==> config.mk <==
export PLATFORM = asap7
export DESIGN_NAME = strip_control
export DESIGN_NICKNAME = d
export VERILOG_FILES = /design/src/rtl/strip_control.sv
export SDC_FILE = /design/constraint.sdc
export NUM_CORES = 1
export LEC_CHECK = 0
export BUFFER_PORTS_ARGS = -buffer_cell BUFx2_ASAP7_75t_R
export CORE_UTILIZATION = 56
export CORNER = WC
export CTS_BUF_LIST = BUFx8_ASAP7_75t_R
export DETAILED_ROUTE_END_ITERATION = 8
export HOLD_SLACK_MARGIN = 12.0
export PLACE_DENSITY = 0.86
export SLEW_MARGIN = 20
export SYNTH_ARGS = -nofsm -noshare
export SYNTH_HDL_FRONTEND = slang
export SYNTH_SLANG_ARGS = --single-unit
==> constraint.sdc <==
# times in ps, capacitances in fF
create_clock -name clk_48 -period 615 [get_ports clk_48]
set_input_delay 61.5 -clock clk_48 [delete_from_list [all_inputs] [get_ports clk_48]]
set_output_delay 61.5 -clock clk_48 [all_outputs]
set_load 0.5 [all_outputs]
==> src/rtl/strip_control.sv <==
// Keypad configuration controller: debounces keypad hits and runs the edit FSM
// that selects a target, takes a 0-7 digit, and commits on a sample boundary.
module strip_control #(
    parameter int unsigned DEBOUNCE = 2048,
    parameter int unsigned TIMEOUT  = 4_800_000
) (
    input  logic       clk_48,
    input  logic       reset,
    input  logic       kphit,
    input  logic [3:0] buttonNum,
    input  logic       sample_tick,
    output logic [2:0] freqSelect,
    output logic [2:0] lowpassSelect,
    output logic [2:0] highpassSelect,
    output logic [1:0] target,
    output logic       pending,
    output logic       keyErr
);

    localparam int unsigned DB_W = $clog2(DEBOUNCE + 1);
    localparam int unsigned TO_W = $clog2(TIMEOUT + 1);

    localparam logic [DB_W-1:0] DB_THR = DB_W'(DEBOUNCE);
    localparam logic [TO_W-1:0] TO_THR = TO_W'(TIMEOUT);

    localparam logic [3:0] KEY_A    = 4'd10;
    localparam logic [3:0] KEY_C    = 4'd12;
    localparam logic [3:0] KEY_D    = 4'd13;
    localparam logic [3:0] KEY_STAR = 4'd14;
    localparam logic [3:0] KEY_HASH = 4'd15;

    typedef enum logic [1:0] {
        DB_ARMED,
        DB_PRESS_CNT,
        DB_HELD,
        DB_REL_CNT
    } db_state_t;

    typedef enum logic [1:0] {
        ED_IDLE,
        ED_SELECT,
        ED_ENTERED,
        ED_COMMIT
    } ed_state_t;

    db_state_t         db_state_q, db_state_d;
    logic [DB_W-1:0]   db_cnt_q, db_cnt_d;
    logic [DB_W-1:0]   db_cnt_inc_c;
    logic              key_evt_c;

    ed_state_t         ed_state_q, ed_state_d;
    logic [1:0]        target_q, target_d;
    logic [2:0]        shd_freq_q, shd_freq_d;
    logic [2:0]        shd_lp_q, shd_lp_d;
    logic [2:0]        shd_hp_q, shd_hp_d;
    logic [2:0]        freq_q, freq_d;
    logic [2:0]        lp_q, lp_d;
    logic [2:0]        hp_q, hp_d;
    logic              key_err_q, key_err_d;
    logic              pending_q, pending_d;
    logic [TO_W-1:0]   to_cnt_q, to_cnt_d;
    logic [TO_W-1:0]   to_inc_c;

    logic [3:0]        key_c;
    logic              is_digit_c;
    logic              is_abc_c;
    logic [1:0]        abc_tgt_c;
    logic              in_edit_c;
    logic              timeout_c;
    logic              cancel_c;
    logic              shd_wr_c;

    assign key_c        = buttonNum;
    assign is_digit_c   = ~key_c[3];
    assign is_abc_c     = (key_c >= KEY_A) && (key_c <= KEY_C);
    assign abc_tgt_c    = 2'(key_c - 4'd9);
    assign in_edit_c    = (ed_state_q == ED_SELECT) || (ed_state_q == ED_ENTERED);
    assign db_cnt_inc_c = db_cnt_q + DB_W'(1);
    assign to_inc_c     = to_cnt_q + TO_W'(1);

    // Debounce: counter stays at zero in ARMED/HELD so the first sample counts as one.
    always_comb begin
        db_state_d = db_state_q;
        db_cnt_d   = db_cnt_q;
        key_evt_c  = 1'b0;
        case (db_state_q)
            DB_ARMED, DB_PRESS_CNT: begin
                if (!kphit) begin
                    db_state_d = DB_ARMED;
                    db_cnt_d   = '0;
                end else if (db_cnt_inc_c == DB_THR) begin
                    key_evt_c  = 1'b1;
                    db_state_d = DB_HELD;
                    db_cnt_d   = '0;
                end else begin
                    db_state_d = DB_PRESS_CNT;
                    db_cnt_d   = db_cnt_inc_c;
                end
            end
            DB_HELD, DB_REL_CNT: begin
                if (kphit) begin
                    db_cnt_d = '0;
                end else if (db_cnt_inc_c == DB_THR) begin
                    db_state_d = DB_ARMED;
                    db_cnt_d   = '0;
                end else begin
                    db_state_d = DB_REL_CNT;
                    db_cnt_d   = db_cnt_inc_c;
                end
            end
            default: begin
                db_state_d = DB_ARMED;
                db_cnt_d   = '0;
            end
        endcase
    end

    // Edit FSM: a key event always takes priority over a simultaneous timeout.
    always_comb begin
        ed_state_d = ed_state_q;
        target_d   = target_q;
        shd_freq_d = shd_freq_q;
        shd_lp_d   = shd_lp_q;
        shd_hp_d   = shd_hp_q;
        freq_d     = freq_q;
        lp_d       = lp_q;
        hp_d       = hp_q;
        key_err_d  = 1'b0;
        to_cnt_d   = '0;
        timeout_c  = 1'b0;
        cancel_c   = 1'b0;
        shd_wr_c   = 1'b0;

        if (in_edit_c && !key_evt_c) begin
            if (to_inc_c == TO_THR) begin
                timeout_c = 1'b1;
            end else begin
                to_cnt_d = to_inc_c;
            end
        end

        case (ed_state_q)
            ED_IDLE: begin
                if (key_evt_c) begin
                    if (is_abc_c) begin
                        ed_state_d = ED_SELECT;
                        target_d   = abc_tgt_c;
                    end else if (key_c == KEY_D) begin
                        shd_freq_d = '0;
                        shd_lp_d   = '0;
                        shd_hp_d   = '0;
                        ed_state_d = ED_COMMIT;
                    end else begin
                        key_err_d = 1'b1;
                    end
                end
            end
            ED_SELECT: begin
                if (key_evt_c) begin
                    if (is_digit_c) begin
                        shd_wr_c   = 1'b1;
                        ed_state_d = ED_ENTERED;
                    end else if (is_abc_c) begin
                        target_d = abc_tgt_c;
                    end else if (key_c == KEY_STAR) begin
                        cancel_c = 1'b1;
                    end else begin
                        key_err_d = 1'b1;
                    end
                end else if (timeout_c) begin
                    cancel_c = 1'b1;
                end
            end
            ED_ENTERED: begin
                if (key_evt_c) begin
                    if (is_digit_c) begin
                        shd_wr_c = 1'b1;
                    end else if (key_c == KEY_HASH) begin
                        ed_state_d = ED_COMMIT;
                    end else if (key_c == KEY_STAR) begin
                        cancel_c = 1'b1;
                    end else begin
                        key_err_d = 1'b1;
                    end
                end else if (timeout_c) begin
                    cancel_c = 1'b1;
                end
            end
            ED_COMMIT: begin
                if (sample_tick) begin
                    freq_d     = shd_freq_q;
                    lp_d       = shd_lp_q;
                    hp_d       = shd_hp_q;
                    ed_state_d = ED_IDLE;
                    target_d   = 2'd0;
                end
            end
            default: begin
                ed_state_d = ED_IDLE;
            end
        endcase

        if (shd_wr_c) begin
            case (target_q)
                2'd1:    shd_freq_d = key_c[2:0];
                2'd2:    shd_lp_d   = key_c[2:0];
                2'd3:    shd_hp_d   = key_c[2:0];
                default: ;
            endcase
        end

        // Abandoning an edit restores the shadow copies from the committed values.
        if (cancel_c) begin
            ed_state_d = ED_IDLE;
            target_d   = 2'd0;
            shd_freq_d = freq_q;
            shd_lp_d   = lp_q;
            shd_hp_d   = hp_q;
        end

        pending_d = (ed_state_d == ED_ENTERED) || (ed_state_d == ED_COMMIT);
    end

    always_ff @(posedge clk_48) begin
        if (reset) begin
            db_state_q <= DB_ARMED;
            db_cnt_q   <= '0;
            ed_state_q <= ED_IDLE;
            target_q   <= 2'd0;
            shd_freq_q <= '0;
            shd_lp_q   <= '0;
            shd_hp_q   <= '0;
            freq_q     <= '0;
            lp_q       <= '0;
            hp_q       <= '0;
            key_err_q  <= 1'b0;
            pending_q  <= 1'b0;
            to_cnt_q   <= '0;
        end else begin
            db_state_q <= db_state_d;
            db_cnt_q   <= db_cnt_d;
            ed_state_q <= ed_state_d;
            target_q   <= target_d;
            shd_freq_q <= shd_freq_d;
            shd_lp_q   <= shd_lp_d;
            shd_hp_q   <= shd_hp_d;
            freq_q     <= freq_d;
            lp_q       <= lp_d;
            hp_q       <= hp_d;
            key_err_q  <= key_err_d;
            pending_q  <= pending_d;
            to_cnt_q   <= to_cnt_d;
        end
    end

    assign freqSelect     = freq_q;
    assign lowpassSelect  = lp_q;
    assign highpassSelect = hp_q;
    assign target         = target_q;
    assign pending        = pending_q;
    assign keyErr         = key_err_q;

endmodule

==> metrics.yaml, run 1 <==
power:
  cellLeakagePower_nw: 628.4
  peakVddDrop_mv: 1.426
  power.density_nw_per_um2: 3569
sta:
  tns_ps: 0
  rsz0062_at_grt: "no"
  fin_crit_sh_pct: 95.25
  min_period_ps: 585.8
  skew_ps: 4.078
  slew_viol_final: 0
  slew_headroom_pct: 32.47
  hold_violations: 0
  hold_ws_ps: 25.24
  worst_slew_pin_slew_ps: 216.1
  setup_violations: 0
  max_freq_mhz: 1707
clocking:
  cts_tree: "built"
  cts_buffer_depth: 2
  numCtsBuffers: 9
  clk_latency_ps: 73
  clock_sinks: 59
  cts_hold_buffers: 0
  clk_pin_slew_ps: 20
  cts_resized: 0
  htreeDepth: 3
  cts_setup_buffers: 0
  clockRootBuffer: "BUFx8"
critical_path:
  start_kind: "flop"
  reg2reg_setup_slack_ps: 29
  rr_startpoint: "db_cnt_q[2]"
  worstPathArrival_ps: 647
  required_ps: 676
  crit_type: "reg -> reg"
  crit_path_end_kind: "flop"
  crit_start: "db_cnt_q[2]"
  critPathMaxFanout: 10
synthesis:
  syn_area_um2: 46.32
  async_flop_share_pct: 0
  ys_types: 30
  synth_ff_type: "DFFHQNx1"
  synth_seq_cells: 59
  yosysSeqAreaShare_pct: 37.14
  yosys_warnings: 1
  synthCells: 354
  synth_fp_nets: 362
  syn_avg_cell_area_um2: 0.1309
finish:
  final_cell_mix: "DFFHQNx1 (59), INVx1 (38), BUFx2 (34), AND3x1 (31), NAND2x1 (29)"
  drive_gt1_share_pct: 32.51
  final_nets: 369
  diodes: 0
  utilization_pct: 61.08
  mostFrequentLayoutCell: "DFFHQNx1"
  area_growth_syn_to_layout_pct: 5.948
die:
  io_pins: 21
  die_h_um: 11.09
  coreArea_um2: 80.35
  rows: 33
  fp.dieW_um: 11.09
  start_util_pct: 57.65
  fp.dieArea_um2: 123.1
grt:
  grt.total_usage_pct: 7.370
  grt_pass1_wl_mm: 1.201
  grt_pass1_vias: 2797
  grt_max_degree: 21
  globalRoute.totalOverflow: 0
drt:
  drtIter0Drc: 51
  routed_wl_um: 717
  drt_drc_violations_left: 0
  wl_per_cell_um: 1.660
  num_vias: 2987
  firstDrtPassIters: 4
  antenna_left: 0
  viasPerCell: 6.914
placed_design:
  dpl.hpwl_um: 532.8
  gp_routability_congestion: 0.5689
  portBuffers: 20
hold_path:
  hold_class: "in -> reg"
  min_from: "reset"
run:
  cap_viol_max_count: 0
outcome:
  status: "completed"
## flip-flops by register name, summed over array words and instances (netlist names), 3 cells and up
name and cells:
highpassSelect 3, shd_freq_q 3, shd_lp_q 3, freqSelect 3
lowpassSelect 3, shd_hp_q 3, to_cnt_q 23, db_cnt_q 12
## area by class of cell
| class | count | area [um^2] |
|---|---|---|
| inverters | 35 | 1.531 |
| clock buffers | 11 | 1.925 |
| well taps | 66 | 1.925 |
| fillers | 357 | 31.27 |
| multi-input cells | 222 | 23.77 |
| repair buffers | 34 | 2.479 |
| clock inverters | 5 | 0.2479 |
| flip-flops and latches | 59 | 17.20 |
## worst paths after layout
path,cells past startpoint,end
max,7,ed_state_q[1]
min,2,target[1]
max reg2reg,7,ed_state_q[1]
min reg2reg,2,to_cnt_q[3]
## worst max-delay path, cell delays in order (launching register included)
cell and delay, ps:
DFFHQNx1 91, OR5x1 79, OR4x2 77, OR4x2 85
OR4x1 87, AOI21x1 68, BUFx2 63, AOI211x1 21
## Yosys cell counts, drive strengths merged, types with 10 or more instances
cell type	count	area [um^2]
AND3	31	2.712
OR3	24	2.100
BUF	38	3.820
OR4	12	1.268
INV	35	1.531
DFFHQN	59	17.20
AO21	15	1.312
AO211	10	2.333
AND2	10	0.8748
OA211	22	2.566
OR2	12	1.079
NOR2	13	1.137
NAND2	29	2.537
## through the flow
step	worst slack, ps	total power, mW	instances	cell area [um^2]
finish	29.18	0.1752	432	49.08
global route	16.31	0.1783	432	49.08
CTS	32.15	0.1757	432	49.08
detailed placement	36.21	0.09801	416	46.90
global placement	45.13	0.09796	416	46.90
floorplan	-8.398	0.09739	354	46.32
## metal layers
layer | vias to the layer above | GRT usage (%) | wire, um
M4 | 18 | 2.694 | 57
M6 | 0 | 0 | 0
M5 | 0 | 1.911 | 17
M2 | 1598 | 15.19 | 266
M3 | 153 | 15.85 | 376
M7 | - | 0 | 0
M1 | 1218 | - | -
## cell families (layout without fill, tap and decap cells)
kind of cell,count (synthesis),in the layout,share of synthesized area (%)
DFF,59,59,37.14
buffers and inverters,73,85,11.55
xor gates and xnor gates,12,12,4.155
AOI/OAI and AO/OA,64,64,18.13
and+or+nand+nor,146,146,29.02
## where the power goes
part           switching (mW)  internal, mW  leakage (nW)  total (mW)
combinational         0.00287       0.00176           442     0.00508
sequential          0.0000700        0.0899           148      0.0901
clock                  0.0315        0.0485          38.8      0.0800
total                  0.0344         0.140           628       0.175
Note: power is estimated with default switching activity, not from simulation.
==> run 2: changes to the inputs <==
--- a/config.mk
+++ b/config.mk
@@ -12,6 +12,7 @@
 export DETAILED_ROUTE_END_ITERATION = 8
 export HOLD_SLACK_MARGIN = 12.0
 export PLACE_DENSITY = 0.86
+export SETUP_SLACK_MARGIN = 40.0
 export SLEW_MARGIN = 20
 export SYNTH_ARGS = -nofsm -noshare
 export SYNTH_HDL_FRONTEND = slang
==> run 2 against run 1 <==
- clock skew up 0.097 ps
- sequential share of layout area fell by 0.76 points
- combinational power increased by 2%
- critical endpoint is now shd_lp_q[1]
==> metrics.yaml, run 2 (synthesis gave the netlist of run 1 again) <==
outcome:
  status: "completed"  # unchanged
clocking:
  clk_latency_ps: 74  # was 73 ps
  cts_buffer_depth: 2  # unchanged
  clockRootBuffer: "BUFx8"  # unchanged
  htreeDepth: 3  # unchanged
  cts_hold_buffers: 0  # unchanged
  numCtsBuffers: 9  # unchanged
  clk_pin_slew_ps: 21  # was 20 ps
  cts_tree: "built"  # unchanged
  clock_sinks: 59  # unchanged
finish:
  final_nets: 381  # was 369
  area_growth_syn_to_layout_pct: 8.309  # was 5.948%
  instances_no_fill: 443  # was 432
  largest_register_ffs: 23  # unchanged
  drive_gt1_share_pct: 35.28  # was 32.51%
  top_regs: "to_cnt_q: 23 flops, db_cnt_q: 12 flops"  # unchanged
  mostFrequentLayoutCell: "DFFHQNx1"  # unchanged
  top_register: "to_cnt_q"  # unchanged
  final_cell_mix: "DFFHQNx1 (59), BUFx2 (42), INVx1 (36), AND3x1 (31), NAND2x1 (29)"  # was DFFHQNx1 (59), INVx1 (38), BUFx2 (34), AND3x1 (31), NAND2x1 (29)
  diodes: 0  # unchanged
  fillers: 404  # was 357
sta:
  fin_crit_sh_pct: 91.62  # was 95.25%
  setup_violations: 0  # unchanged
  slew_headroom_pct: 31.85  # was 32.47%
  hold_ws_ps: 24.69  # was 25.24 ps
  hold_violations: 0  # unchanged
  worst_slew_pin_slew_ps: 218.1  # was 216.1 ps
  rsz0062_at_grt: "yes"  # was no
  skew_ps: 4.175  # was 4.078 ps
  slew_viol_final: 0  # unchanged
  max_freq_mhz: 1775  # was 1707 MHz
  min_period_ps: 563.5  # was 585.8 ps
drt:
  antenna_left: 0  # unchanged
  wl_m3_um: 398  # was 376 um
  num_vias: 3018  # was 2987
  routed_wl_um: 742  # was 717 um
  m2_length_um: 263  # was 266 um
  wl_per_cell_um: 1.675  # was 1.660 um
  wl_m4_um: 57  # unchanged
  viasPerCell: 6.813  # was 6.914
  drtIter0Drc: 80  # was 51
  firstDrtPassIters: 4  # unchanged
  drt_drc_violations_left: 0  # unchanged
critical_path:
  slowest_stage: "DFFHQNx1"  # unchanged
  crit_start: "to_cnt_q[8]"  # was db_cnt_q[2]
  rr_endpoint: "shd_lp_q[1]"  # was ed_state_q[1]
  r2r_cells: 8  # was 7
  cp_cell_sequence: "OR4x1, OR3x1, OR3x2, OR5x1, AO211x2, BUFx3, AO211x2, OA211x2"  # was OR5x1, OR4x2, OR4x2, OR4x1, AOI21x1, BUFx2, AOI211x1
  critPathMaxFanout: 9  # was 10
  start_kind: "flop"  # unchanged
  crit_path_max_incr_delay_ps: 91  # about the same
  endpoint: "shd_lp_q[1]"  # was ed_state_q[1]
  reg2reg_setup_slack_ps: 52  # was 29 ps
  crit_path_end_kind: "flop"  # unchanged
  crit_type: "reg -> reg"  # unchanged
  worstPathArrival_ps: 630  # was 647 ps
  required_ps: 681  # was 676 ps
  rr_startpoint: "to_cnt_q[8]"  # was db_cnt_q[2]
  path_common_cell: "AO211x2"  # was OR4x2
placed_design:
  portBuffers: 20  # unchanged
  place_inst: 416  # unchanged
  dpl.hpwl_um: 534.4  # was 532.8 um
  gp_routability_congestion: 0.5616  # was 0.5689
grt:
  grt.total_usage_pct: 7.704  # was 7.370%
  globalRoute.totalOverflow: 0  # unchanged
  grt_pass1_vias: 2865  # was 2797
  grt_max_degree: 21  # unchanged
  grt_pass1_wl_mm: 1.223  # was 1.201 mm
hold_path:
  whs_path_depth: 2  # unchanged
  hold_class: "in -> reg"  # unchanged
die:
  rows: 33  # unchanged
  fp.dieArea_um2: 123.1  # unchanged
  start_util_pct: 57.65  # unchanged
  fp.dieW_um: 11.09  # unchanged
  coreArea_um2: 80.35  # unchanged
  die_h_um: 11.09  # unchanged
  io_pins: 21  # unchanged
power:
  power.density_nw_per_um2: 3565  # was 3569 nW/um^2
  cellLeakagePower_nw: 657.8  # was 628.4 nW
  peakVddDrop_mv: 1.736  # was 1.426 mV
run:
  cap_viol_max_count: 0  # unchanged
-- run 2: critical path: cells and delay by family (launching register included) --
family	cells	cell delay, ps
buffers and inverters	1	43
flip-flops	1	91
AND/OR/NAND/NOR	4	284
AO/OA/AOI/OAI	3	135
-- run 2: worst min-delay path by stage --
stage | from | end | slack, ps
6_report | reset | target[0] | 25
5_1_grt | reset | target[0] | 23
4_1_cts | reset | target[0] | 24
3_5_place_dp | db_cnt_q[4] | db_cnt_q[4] | 96
3_3_place_gp | to_cnt_q[3] | to_cnt_q[3] | 97
2_1_floorplan | db_cnt_q[4] | db_cnt_q[4] | 93
-- run 2: per-stage QoR --
stage               setup slack [ps]  total power, mW  setup TNS (ps)  utilization, %  instance area, um^2
floorplan                     -8.185          0.09739          -49.11               -                46.32
global placement               45.06          0.09797               0           58.37                46.90
detailed placement             38.77          0.09804               0           58.37                46.90
CTS                            41.08           0.1792               0           61.66                49.54
global route                   39.75           0.1826               0           62.44                50.17
finish                         51.53           0.1788               0           62.44                50.17
-- run 2: timing repair --
item | 4_1_cts | 5_1_grt
setup buffers | 4 | 8
endpoints found under the setup margin | 13 | 21
pin swaps | 2 | 2
resized for setup | 1 | 2
-- run 2: layout make-up --
type | instances | area [um^2] | share of cell area (%)
multi-input cells | 222 | 23.78 | 47.40
inverters | 35 | 1.531 | 3.051
flip-flops and latches | 59 | 17.20 | 34.29
clock buffers | 12 | 2.100 | 4.185
clock inverters | 3 | 0.1604 | 0.3197
well taps | 66 | 1.925 | 3.836
repair buffers | 46 | 3.470 | 6.917
-- run 2: layer usage --
| metal | GRT usage, % | up-vias | part of all wire, % |
|---|---|---|---|
| M1 | - | 1241 | - |
| M2 | 15.20 | 1600 | 35 |
| M3 | 16.61 | 149 | 54 |
| M4 | 2.595 | 28 | 7.7 |
| M5 | 2.901 | 0 | 3.1 |
| M6 | 0 | 0 | 0 |
| M7 | 0 | - | 0 |
-- run 2: where the power goes --
group | switching [mW] | total (mW) | leakage [nW] | internal (mW)
clock network | 0.0312 | 0.0836 | 41.4 | 0.0523
registers | 0.0000697 | 0.0901 | 148 | 0.0899
logic | 0.00293 | 0.00516 | 469 | 0.00177
==> run 3: changes to the inputs <==
--- a/config.mk
+++ b/config.mk
@@ -11,9 +11,10 @@
 export CTS_BUF_LIST = BUFx8_ASAP7_75t_R
 export DETAILED_ROUTE_END_ITERATION = 8
 export HOLD_SLACK_MARGIN = 12.0
-export PLACE_DENSITY = 0.86
+export PLACE_DENSITY = 0.79
 export SETUP_SLACK_MARGIN = 40.0
 export SLEW_MARGIN = 20
 export SYNTH_ARGS = -nofsm -noshare
 export SYNTH_HDL_FRONTEND = slang
 export SYNTH_SLANG_ARGS = --single-unit
+export TNS_END_PERCENT = 1
==> run 3 against run 2 <==
- utilization grew 0.24 points
- setup slack worse by 0.28 ps
- register-to-register slack hardly changed
- combinational power about the same
- largest power group unchanged
- final cell count up 1.1%
- first-iteration DRC count grew 1.3%
- fmax is essentially flat
- critical path type unchanged
==> metrics.yaml, run 3 (synthesis gave the netlist of run 1 again) <==
placed_design:
  dpl_cell_area_um2: 46.98  # was 46.90 um^2
  gp_routability_congestion: 0.5565  # was 0.5616
  portBuffers: 20  # unchanged
  place_inst: 416  # unchanged
  dpl.hpwl_um: 528.5  # was 534.4 um
drt:
  firstDrtPassIters: 3  # was 4
  num_vias: 3057  # was 3018
  drtIter0Drc: 81  # was 80
  routed_wl_um: 752  # was 742 um
  viasPerCell: 6.824  # was 6.813
  wl_per_cell_um: 1.679  # was 1.675 um
  drt_drc_violations_left: 0  # unchanged
  antenna_left: 0  # unchanged
sta:
  setup_violations: 0  # unchanged
  slew_viol_final: 0  # unchanged
  skew_ps: 3.622  # was 4.175 ps
  rsz0062_at_grt: "no"  # was yes
  worst_slew_pin_slew_ps: 222.3  # was 218.1 ps
  max_freq_mhz: 1774  # was 1775 MHz
  slew_headroom_pct: 30.54  # was 31.85%
  min_period_ps: 563.8  # was 563.5 ps
  fin_crit_sh_pct: 91.67  # was 91.62%
  hold_violations: 0  # unchanged
finish:
  diodes: 0  # unchanged
  fillers: 409  # was 404
  mostFrequentLayoutCell: "DFFHQNx1"  # unchanged
  final_cell_mix: "DFFHQNx1 (59), BUFx2 (46), INVx1 (37), AND3x1 (31), NAND2x1 (29)"  # was DFFHQNx1 (59), BUFx2 (42), INVx1 (36), AND3x1 (31), NAND2x1 (29)
  seq_area_um2: 17.20  # unchanged
  largest_register_ffs: 23  # unchanged
  multi_input_area_um2: 23.78  # unchanged
  final_nets: 386  # was 381
  area_growth_syn_to_layout_pct: 8.718  # was 8.309%
  top_regs: "to_cnt_q: 23 flops, db_cnt_q: 12 flops"  # unchanged
  instances_no_fill: 448  # was 443
  top_register: "to_cnt_q"  # unchanged
  drive_gt1_share_pct: 35.86  # was 35.28%
  design_area_um2: 50.36  # was 50.17 um^2
critical_path:
  start_kind: "flop"  # unchanged
  crit_path_max_incr_delay_ps: 93  # was 91 ps
  slowest_stage: "DFFHQNx1"  # unchanged
  crit_type: "reg -> reg"  # unchanged
  path_common_cell: "OR4x2"  # was AO211x2
  crit_path_end_kind: "flop"  # unchanged
  cp_cell_sequence: "OR3x1, OR4x2, OR4x2, OR4x1, BUFx3, AO211x2, OA211x2"  # was OR4x1, OR3x1, OR3x2, OR5x1, AO211x2, BUFx3, AO211x2, OA211x2
  path_buf_inv: 1  # unchanged
  required_ps: 681  # about the same
  critPathMaxFanout: 6  # was 9
  critPathTopFamily: "simple AND/OR/NAND/NOR gates"  # unchanged
  worstPathArrival_ps: 630  # about the same
grt:
  grt_max_degree: 24  # was 21
  grt_use_m3_pct: 15.27  # was 16.61%
  grtUsagem2_pct: 16.92  # was 15.20%
  globalRoute.totalOverflow: 0  # unchanged
  grt_pass1_vias: 2800  # was 2865
  m4_usage_pct: 3.285  # was 2.595%
  grt_pass1_wl_mm: 1.226  # was 1.223 mm
  busiest_layer: "M2"  # was M3
  grt.total_usage_pct: 7.691  # was 7.704%
die:
  io_pins: 21  # unchanged
  die_h_um: 11.09  # unchanged
  fp.dieW_um: 11.09  # unchanged
  rows: 33  # unchanged
  fp.dieArea_um2: 123.1  # unchanged
  coreArea_um2: 80.35  # unchanged
  start_util_pct: 57.65  # unchanged
power:
  power.density_nw_per_um2: 3410  # was 3565 nW/um^2
  cellLeakagePower_nw: 664.5  # was 657.8 nW
  peakVddDrop_mv: 1.546  # was 1.736 mV
  finalPower_mw: 0.1717  # was 0.1788 mW
run:
  cap_viol_max_count: 0  # unchanged
clocking:
  numCtsBuffers: 9  # unchanged
  clk_latency_ps: 74  # about the same
  htreeDepth: 3  # unchanged
  cts_tree: "built"  # unchanged
  clockRootBuffer: "BUFx8"  # unchanged
  cts_buffer_depth: 2  # unchanged
  clk_pin_slew_ps: 20  # was 21 ps
  clock_sinks: 59  # unchanged
outcome:
  status: "completed"  # unchanged
hold_path:
  hold_class: "in -> reg"  # unchanged
run 3: power by group:
part / switching [mW] / leakage [nW] / internal [mW]
sequential: 0.0000705 / 148 / 0.0899
clock: 0.0321 / 35.8 / 0.0444
combinational: 0.00293 / 481 / 0.00177
total: 0.0351 / 664 / 0.136
run 3: what timing repair did:
item	4_1_cts	5_1_grt
pin swaps	1	5
endpoints found under the setup margin	13	9
resized for setup	1	2
setup buffers	3	14
hold buffers	0	0
run 3: final cells by class:
class                      instances  share of cell area [%]
multi-input combinational        222                   47.22
clock buffer                      10                   3.474
sequential                        59                   34.16
timing repair buffer              51                   7.759
inverter                          35                   3.040
tap                               66                   3.822
clock inverter                     5                  0.5211
run 3: per-layer routing:
| metal | routed length (um) | part of all wire [%] |
|---|---|---|
| M2 | 289 | 38 |
| M3 | 379 | 50 |
| M4 | 66 | 8.8 |
| M5 | 17 | 2.3 |
| M6 | 0 | 0 |
| M7 | 0 | 0 |
run 3: through the flow:
stage	utilization, %	hold slack (ps)	worst slack, ps	setup TNS, ps
2_1_floorplan	-	92.71	-8.398	-50.39
5_1_grt	62.67	24.41	38.57	0
3_5_place_dp	58.46	97.04	37.38	0
4_1_cts	61.37	24.95	37.30	0
6_report	62.67	26.22	51.25	0
3_3_place_gp	58.46	97.30	45.49	0
run 3: path summary, 6_finish.rpt:
path                                   from       endpoint  slack [ps]  depth (start not counted)
worst max register to register  db_cnt_q[6]  shd_freq_q[0]          51                          7
worst min-delay path                  reset  ed_state_q[1]          26                          2
worst max-delay path            db_cnt_q[6]  shd_freq_q[0]          51                          7
worst min register to register  to_cnt_q[3]    to_cnt_q[3]          98                          2
run 3: worst register-to-register path: cells and delay by family (launching register included):
family | cells | stage delay (ps)
compound gates | 2 | 91
simple gates | 4 | 323
buf+inv | 1 | 50
flops | 1 | 93
